<file path="config.mk">
export PLATFORM = asap7
export DESIGN_NAME = subcycle_sequencer
export DESIGN_NICKNAME = d
export VERILOG_FILES = /design/src/rtl/subcycle_sequencer.sv
export SDC_FILE = /design/constraint.sdc
export NUM_CORES = 1
export LEC_CHECK = 0
export BUFFER_PORTS_ARGS = -buffer_cell BUFx4_ASAP7_75t_R
export CORE_ASPECT_RATIO = 0.9
export CORE_MARGIN = 1.5
export CORE_UTILIZATION = 61
export CORNER = TC
export CTS_CLUSTER_DIAMETER = 10
export DETAILED_ROUTE_END_ITERATION = 10
export PLACE_DENSITY = 0.82
export SETUP_SLACK_MARGIN = 30.0
export SYNTH_ARGS = -nofsm -noshare
export SYNTH_HDL_FRONTEND = slang
export SYNTH_SLANG_ARGS = --single-unit
</file>
<file path="constraint.sdc">
# times in ps, capacitances in fF
create_clock -name sysclk -period 720 [get_ports sysclk]
set_input_delay 72 -clock sysclk [delete_from_list [all_inputs] [get_ports sysclk]]
set_output_delay 72 -clock sysclk [all_outputs]
set_load 2 [all_outputs]
</file>
<file path="src/rtl/subcycle_sequencer.sv">
// Two-phase clock generator and 8-subcycle instruction-cycle sequencer for the i4004 core.
// Optional halt/single-step control is enabled by defining SUBCYCLE_SEQUENCER_SINGLE_STEP_EN.
module subcycle_sequencer #(
  parameter int PHI1_W  = 20,
  parameter int GAP12_W = 10,
  parameter int PHI2_W  = 20,
  parameter int GAP21_W = 18
) (
  input  logic       sysclk,
  input  logic       poc_n,
  input  logic       poc_pad,
  input  logic       test_pad,
  input  logic       io_write,
  output logic       clk1,
  output logic       clk2,
  output logic       a12,
  output logic       a22,
  output logic       a32,
  output logic       m12,
  output logic       m22,
  output logic       x12,
  output logic       x22,
  output logic       x32,
  output logic       sync,
  output logic       poc,
  output logic       data_oe,
  output logic       test_q,
  output logic [2:0] subcycle
`ifdef SUBCYCLE_SEQUENCER_SINGLE_STEP_EN
  ,
  input  logic       halt,
  input  logic       step
`endif
);

  localparam int T  = PHI1_W + GAP12_W + PHI2_W + GAP21_W;
  localparam int CW = (T > 1) ? $clog2(T) : 1;
  typedef logic [CW-1:0] cnt_t;
  localparam cnt_t LAST    = cnt_t'(T - 1);
  localparam cnt_t CLK1_HI = cnt_t'(PHI1_W);
  localparam cnt_t CLK2_LO = cnt_t'(PHI1_W + GAP12_W);
  localparam cnt_t CLK2_HI = cnt_t'(PHI1_W + GAP12_W + PHI2_W);

  if (PHI1_W < 1 || GAP12_W < 1 || PHI2_W < 1 || GAP21_W < 1) begin : g_cfg_err
    $error("subcycle_sequencer: every phase width must be >= 1");
  end

  typedef enum logic [1:0] {S_IDLE, S_RUN, S_HALT} state_t;

  state_t     state, state_nxt;
  cnt_t       cnt, cnt_nxt;
  logic [2:0] sub_nxt;
  logic       adv;
  logic [7:0] strb;
  logic [1:0] poc_s, test_s;
  logic       io_lat, io_lat_nxt, poc_nxt;
  logic       hold_req, resume;

  assign {x32, x22, x12, m22, m12, a32, a22, a12} = strb;

  always_ff @(posedge sysclk or negedge poc_n) begin
    if (!poc_n) begin
      poc_s  <= '0;
      test_s <= '0;
    end else begin
      poc_s  <= {poc_s[0], poc_pad};
      test_s <= {test_s[0], test_pad};
    end
  end

`ifdef SUBCYCLE_SEQUENCER_SINGLE_STEP_EN
  logic [2:0] step_s;
  always_ff @(posedge sysclk or negedge poc_n) begin
    if (!poc_n) step_s <= '0;
    else        step_s <= {step_s[1:0], step};
  end
  assign hold_req = halt;
  // A new clear request must never be stuck behind a halted sequencer.
  assign resume   = !halt || (step_s[1] && !step_s[2]) || (poc_s[1] && !poc);
`else
  assign hold_req = 1'b0;
  assign resume   = 1'b1;
`endif

  always_comb begin
    state_nxt = state;
    cnt_nxt   = cnt;
    sub_nxt   = subcycle;
    adv       = 1'b0;
    unique case (state)
      S_IDLE: begin
        state_nxt = S_RUN;
        cnt_nxt   = '0;
        sub_nxt   = 3'd0;
      end
      S_RUN: begin
        if (cnt == LAST) begin
          if (subcycle == 3'd7 && hold_req) begin
            state_nxt = S_HALT;
          end else begin
            cnt_nxt = '0;
            sub_nxt = subcycle + 3'd1;
            adv     = 1'b1;
          end
        end else begin
          cnt_nxt = cnt + cnt_t'(1);
        end
      end
      S_HALT: begin
        if (resume) begin
          state_nxt = S_RUN;
          cnt_nxt   = '0;
          sub_nxt   = 3'd0;
          adv       = 1'b1;
        end
      end
      default: state_nxt = S_IDLE;
    endcase
  end

  always_ff @(posedge sysclk or negedge poc_n) begin
    if (!poc_n) begin
      state    <= S_IDLE;
      cnt      <= '0;
      subcycle <= 3'd7;
    end else begin
      state    <= state_nxt;
      cnt      <= cnt_nxt;
      subcycle <= sub_nxt;
    end
  end

  // Release of clear is aligned to the X3->A1 boundary so the core starts a clean cycle.
  always_comb begin
    poc_nxt = poc;
    if (poc_s[1])                       poc_nxt = 1'b1;
    else if (adv && subcycle == 3'd7)   poc_nxt = 1'b0;
    io_lat_nxt = (adv && subcycle == 3'd5) ? io_write : io_lat;
  end

  // Outputs are registered from next-state values so they move on the same edge as the counter.
  always_ff @(posedge sysclk or negedge poc_n) begin
    if (!poc_n) begin
      clk1    <= 1'b0;
      clk2    <= 1'b0;
      strb    <= '0;
      sync    <= 1'b0;
      poc     <= 1'b1;
      io_lat  <= 1'b0;
      data_oe <= 1'b0;
      test_q  <= 1'b0;
    end else begin
      clk1    <= (cnt_nxt < CLK1_HI);
      clk2    <= (cnt_nxt >= CLK2_LO) && (cnt_nxt < CLK2_HI);
      strb    <= 8'b1 << sub_nxt;
      sync    <= (sub_nxt == 3'd7);
      poc     <= poc_nxt;
      io_lat  <= io_lat_nxt;
      data_oe <= !poc_nxt && ((sub_nxt <= 3'd2) || (sub_nxt >= 3'd6 && io_lat_nxt));
      if (adv && subcycle == 3'd7) test_q <= test_s[1];
    end
  end

endmodule

</file>
==> results.sh, run 1 <==
export IMPL_reg2reg_from="cnt[2]$_DFF_PN0_"
export IMPL_fin_nets=192
export IMPL_grt_util_all_layers_pct=5.51
export IMPL_clkLatencyLatePin_ps=49
export IMPL_row_count=19
export IMPL_synth_top_area_share_pct=53.4
export IMPL_whs_ps=27.7
export IMPL_period_share_pct=40.1
export IMPL_io_buffers=21
export IMPL_startpoint_type="register"
export IMPL_grt_pass1_wl_microns=539
export IMPL_maxCapViolCount=0
export IMPL_crit_fanout=7
export IMPL_num_io_pins=22
export IMPL_timing_critical_path_to_type="register"
export IMPL_gp_congestion=0.507
export IMPL_skew_ps=4.15
export IMPL_slew_viol_final=0
export IMPL_routedWlPerCell_microns=1.36
export IMPL_dp_hpwl_microns=243
export IMPL_dieWidth_microns=9.12
export IMPL_cts_tree="done"
export IMPL_grt_pass1_vias=1204
export IMPL_arrival_ps=325
export IMPL_m3_length_microns=146
export IMPL_drive_gt1_share_pct=34.2
export IMPL_status="completed"
export IMPL_rsz0062_at_grt="false"
export IMPL_hold_viol=0
export IMPL_routed_wl_microns=306
export IMPL_grt_start_max_net_pins=30
export IMPL_m4WireLength_microns=29
export IMPL_htreeDepth=2
export IMPL_layout_commonest_cell="TIEHIx1"
export IMPL_synth_seq_cells=29
export IMPL_syn_avg_cell_area_sq_um=0.152
export IMPL_routed_via_count=1261
export IMPL_r2r_cells=5
export IMPL_initial_core_util_pct=65.7
export IMPL_ys_types=33
export IMPL_finalSetupViolCount=0
export IMPL_whs_path_depth=1
export IMPL_hold_path_startpoint="test_pad"
export IMPL_cp_startpoint="cnt[2]$_DFF_PN0_"
export IMPL_irDropWorstVdd_mv=0.798
export IMPL_synth_area_sq_um=20.6
export IMPL_cts_repair_resized=0
export IMPL_max_freq_mhz=3460
export IMPL_path_class="reg -> reg"
export IMPL_core_sq_um=31.3
export IMPL_cts_hold_buf=0
export IMPL_antenna_cells=0
export IMPL_grt_ovfl_total=0
export IMPL_final_min_clock_period_ps=289
export IMPL_reg2reg_slack_ps=431
export IMPL_syn_to_final_growth_pct=23.1
export IMPL_yosysSeqAreaShare_pct=53.4
export IMPL_power_mw=0.0646
export IMPL_drt_pass1_iterations=2
export IMPL_drcViolationCount=0
export IMPL_required_ps=756
export IMPL_wl_m2_microns=119
export IMPL_worstMarginPinSlew_ps=107
export IMPL_ys_top_cells_by_area="DFFASRHQNx1 (53%), INVx1 (5.7%), AND2x2 (4.3%)"
export IMPL_tns_ps=0
export IMPL_synthCells=135
export IMPL_ctsRootBufferMaster="BUFx2"
export IMPL_drt_iter0_drc=50
export IMPL_cts_sinks=29
export IMPL_cts_buffer_depth=2
export IMPL_p_per_area_nw_per_um2=2550
export IMPL_final_cell_mix="TIEHIx1 (30), DFFASRHQNx1 (29), INVx1 (27)"
export IMPL_cts_made_buffers=5
export IMPL_min_path_type="in -> reg"
export IMPL_yosysTopAreaCell="DFFASRHQNx1"
export IMPL_power_leakage_nw=20.0
export IMPL_post_cts_setup_buffers=0
export IMPL_antenna_left=0
export IMPL_die_area_sq_um=77.6
export IMPL_viasPerCell=5.60
export IMPL_ys_warn_count=1
export IMPL_clk_pin_slew_ps=26
export IMPL_die_h_microns=8.51
export IMPL_relSlewSlack_pct=66.6
## cell type report
cell class,count,area (sq um)
tie,30,1.31
clock buffer,7,0.612
timing repair buffer,21,2.14
inverter,28,1.27
fill,139,5.98
sequential,29,11.0
multi-input combinational,72,7.89
tap,38,1.11
## worst max-delay path, stage by stage (launching register included)
cell and delay [ps]:
DFFASRHQNx1 85, OR4x2 64, XNOR2x1 33, OR5x1 53, NAND2x1 12, OA211x2 27
## flip-flops by register name (all words and copies together) (netlist names)
name and flops:
strb 8, data_oe 1, io_lat 1, clk2 1, cnt 7, poc 1
test_s 2, poc_s 2, state 1, test_q 1, subcycle 3, clk1 1
## report_power, final
group	switching (mW)	total, mW	internal, mW
registers	0.00122	0.0318	0.0306
clock network	0.0148	0.0278	0.0130
logic	0.00321	0.00504	0.00181
total	0.0192	0.0646	0.0454
## Yosys cell counts
| cell type | n |
|---|---|
| NAND2x2 | 1 |
| AND3x2 | 3 |
| NOR2x2 | 1 |
| AO22x2 | 1 |
| DFFASRHQNx1 | 29 |
| TIEHIx1 | 1 |
| AO21x2 | 1 |
| OR4x2 | 1 |
| BUFx3 | 1 |
| AO221x1 | 1 |
| INVx1 | 27 |
| BUFx2 | 4 |
| AO21x1 | 4 |
| AND2x4 | 2 |
| XNOR2x2 | 3 |
| NOR3x1 | 1 |
| OA21x2 | 6 |
| AND3x1 | 5 |
| NAND2x1 | 6 |
| OR2x2 | 1 |
| INVx4 | 1 |
| OR4x1 | 1 |
| AND5x2 | 1 |
| OR3x2 | 1 |
| OA211x2 | 1 |
| AOI22x1 | 1 |
| AND4x1 | 1 |
| XNOR2x1 | 1 |
| NOR2x1 | 7 |
| OR5x1 | 2 |
| OR3x1 | 7 |
| AND2x2 | 10 |
| AO31x2 | 2 |
## path summary, 6_finish.rpt
path                                               to
worst max-delay path                   clk2$_DFF_PN0_
worst max register to register         clk2$_DFF_PN0_
min in group asynchronous         test_s[0]$_DFF_PN0_
worst min register to register    test_s[1]$_DFF_PN0_
worst min-delay path              test_s[0]$_DFF_PN0_
max in group asynchronous       subcycle[0]$_DFF_PN1_
## layer usage
metal	share of wire [%]	vias to the layer above	track usage [%]
M7	0	-	0
M6	0	0	0
M5	3.3	0	2.33
M4	9.5	18	2.76
M3	48	75	10.4
M2	39	671	11.7
M1	-	497	-
## cell families (layout without fill, tap and decap cells)
logic type	count (synthesis)	in the layout	share of synthesized area [%]
flip-flops	29	29	53.4
AO/OA/AOI/OAI	17	17	10.1
AND/OR/NAND/NOR	51	51	25.0
XOR/XNOR	4	4	3.19
buffers and inverters	33	56	8.01
other	1	30	0.213
## metrics by stage
stage                     area [sq um]  util (%)  setup WS, ps  std cells
after CTS                         25.3      80.9           431        225
final                             25.3      80.9           431        225
after floorplan                   21.8         -           447        164
after global placement            24.7      78.9           439        218
after detailed placement          24.7      78.9           434        218
after global routing              25.3      80.9           424        225
(Power assumes the default switching activity.)
==> inputs of run 2 (changes only) <==
- CORE_UTILIZATION: 61 -> 51
- PLACE_DENSITY: 0.82 -> 0.73
- clock period: 720 -> 260 ps (I/O delays scaled with it)
==> results.sh, run 2 (synthesis gave the netlist of run 1 again) <==
export IMPL_min_path_type="in -> async"
export IMPL_hold_viol=0
export IMPL_skew_ps=3.75
export IMPL_num_io_pins=22
export IMPL_antenna_left=0
export IMPL_max_freq_mhz=3670
export IMPL_grt_util_all_layers_pct=5.49
export IMPL_dp_slack_ps=-15.6
export IMPL_fin_cells=262
export IMPL_top_regs="strb (8), cnt (7), subcycle (3)"
export IMPL_worst_slack_ps=-12.5
export IMPL_cts_made_buffers=5
export IMPL_cts_buffer_depth=2
export IMPL_dp_cells=240
export IMPL_syn_to_final_growth_pct=37.8
export IMPL_status="finished, violations left"
export IMPL_slew_viol_final=0
export IMPL_clk_pin_slew_ps=28
export IMPL_crit_path_top_delay_cell="DFFASRHQNx1"
export IMPL_die_area_sq_um=87.5
export IMPL_grt_ovfl_total=0
export IMPL_violations="negative setup slack"
export IMPL_rsz0062_at_grt="true"
export IMPL_die_h_microns=9.03
export IMPL_antenna_cells=0
export IMPL_gp_congestion=0.465
export IMPL_fin_nets=224
export IMPL_arrival_ps=317
export IMPL_postLayoutCoreUtil_pct=75.3
export IMPL_clkLatencyLatePin_ps=49
export IMPL_required_ps=304
export IMPL_io_buffers=21
export IMPL_dp_hpwl_microns=267
export IMPL_nFillCells=187
export IMPL_crit_fanout=5
export IMPL_grt_start_max_net_pins=17
export IMPL_power_leakage_nw=25.4
export IMPL_placed_cell_area_sq_um=26.4
export IMPL_row_count=21
export IMPL_grt_pass1_wl_microns=609
export IMPL_cts_tree="done"
export IMPL_final_cell_area_sq_um=28.4
export IMPL_drive_gt1_share_pct=45.0
export IMPL_tns_ps=-48.2
export IMPL_drt_iter0_drc=40
export IMPL_crit_path_cell_trace="OR4x2 > NOR3x1 > XNOR2x2 > OR3x1 > OA211x2"
export IMPL_drt_pass1_iterations=4
export IMPL_slowest_delay_ps=76
export IMPL_period_share_pct=105
export IMPL_startpoint_type="register"
export IMPL_top_register="strb"
export IMPL_routedWlPerCell_microns=1.37
export IMPL_viasPerCell=5.35
export IMPL_timing_critical_path_to_type="register"
export IMPL_routed_wl_microns=359
export IMPL_dieWidth_microns=9.69
export IMPL_finalSetupViolCount=9
export IMPL_layout_commonest_cell="TIEHIx1"
export IMPL_irDropWorstVdd_mv=2.12
export IMPL_largest_reg_flops=8
export IMPL_maxCapViolCount=0
export IMPL_drcViolationCount=0
export IMPL_final_min_clock_period_ps=272
export IMPL_routed_via_count=1401
export IMPL_relSlewSlack_pct=78.5
export IMPL_grt_pass1_vias=1366
export IMPL_initial_core_util_pct=54.6
export IMPL_ctsRootBufferMaster="BUFx2"
export IMPL_final_cell_mix="TIEHIx1 (30), DFFASRHQNx1 (29), INVx1 (26)"
export IMPL_p_per_area_nw_per_um2=6710
export IMPL_worstMarginPinSlew_ps=68.8
export IMPL_path_class="reg -> reg"
export IMPL_core_sq_um=37.7
export IMPL_htreeDepth=2
export IMPL_cts_sinks=29
-- run 2: changes by cell type in the layout (fill, tap and decap cells not counted), sizes merged --
cell  previous run  this run
INV             28        29
BUF             28        60
-- run 2: power breakdown --
part	leakage, nW	internal [mW]	switching, mW
clock	0.725	0.0376	0.0446
sequential	4.51	0.0846	0.00169
combinational	20.2	0.00978	0.0121
-- run 2: worst max-delay path: cells and delay by family (launching register included) --
family           cells  cell delay [ps]
flip-flops           1               76
XOR/XNOR             1               39
AND/OR/NAND/NOR      3              114
AO/OA/AOI/OAI        1               38
-- run 2: layout make-up --
type	instances	area, sq um	share of cell area [%]
clock inverter	1	0.0729	0.257
inverter	28	1.28	4.52
timing repair buffer	53	4.90	17.3
multi-input combinational	72	7.96	28.1
sequential	29	11.0	38.8
clock buffer	7	0.612	2.16
tie	30	1.31	4.63
tap	42	1.22	4.32
-- run 2: stage by stage --
| stage | hold WS [ps] | power [mW] |
|---|---|---|
| detailed placement | 38.6 | 0.108 |
| floorplan | -0.668 | 0.0998 |
| global route | 6.08 | 0.197 |
| CTS | 4.74 | 0.192 |
| finish | 6.80 | 0.190 |
| global placement | 38.6 | 0.107 |
-- run 2: final timing paths --
| path | start | endpoint | slack [ps] | cells past startpoint |
|---|---|---|---|---|
| min in group sysclk | test_pad | test_s[0]$_DFF_PN0_ | 15 | 3 |
| worst min register to register | test_s[0]$_DFF_PN0_ | test_s[1]$_DFF_PN0_ | 46 | 1 |
| worst max-delay path | cnt[1]$_DFF_PN0_ | clk2$_DFF_PN0_ | -12 | 5 |
| worst max register to register | cnt[1]$_DFF_PN0_ | clk2$_DFF_PN0_ | -12 | 5 |
| worst min-delay path | poc_n | strb[1]$_DFF_PN0_ | 7 | 3 |
| max in group asynchronous | poc_n | poc_s[0]$_DFF_PN0_ | 184 | 4 |
-- run 2: per-layer routing --
metal  up-vias  share of wire (%)  GRT usage, %  routed length, microns
M7           -                  0             0                       0
M6           0                  0             0                       0
M5           0                3.6          2.23                      13
M4          19                8.9          2.17                      32
M3          69                 51          11.6                     183
M2         751                 36          10.8                     128
M1         562                  -             -                       -
-- run 2: repair_timing --
action,CTS,global route
resized for setup,1,2
endpoints found under the setup margin,19,20
setup buffers,5,2
hold endpoints to repair,31,0
hold buffers,7,0
pin swaps,13,0
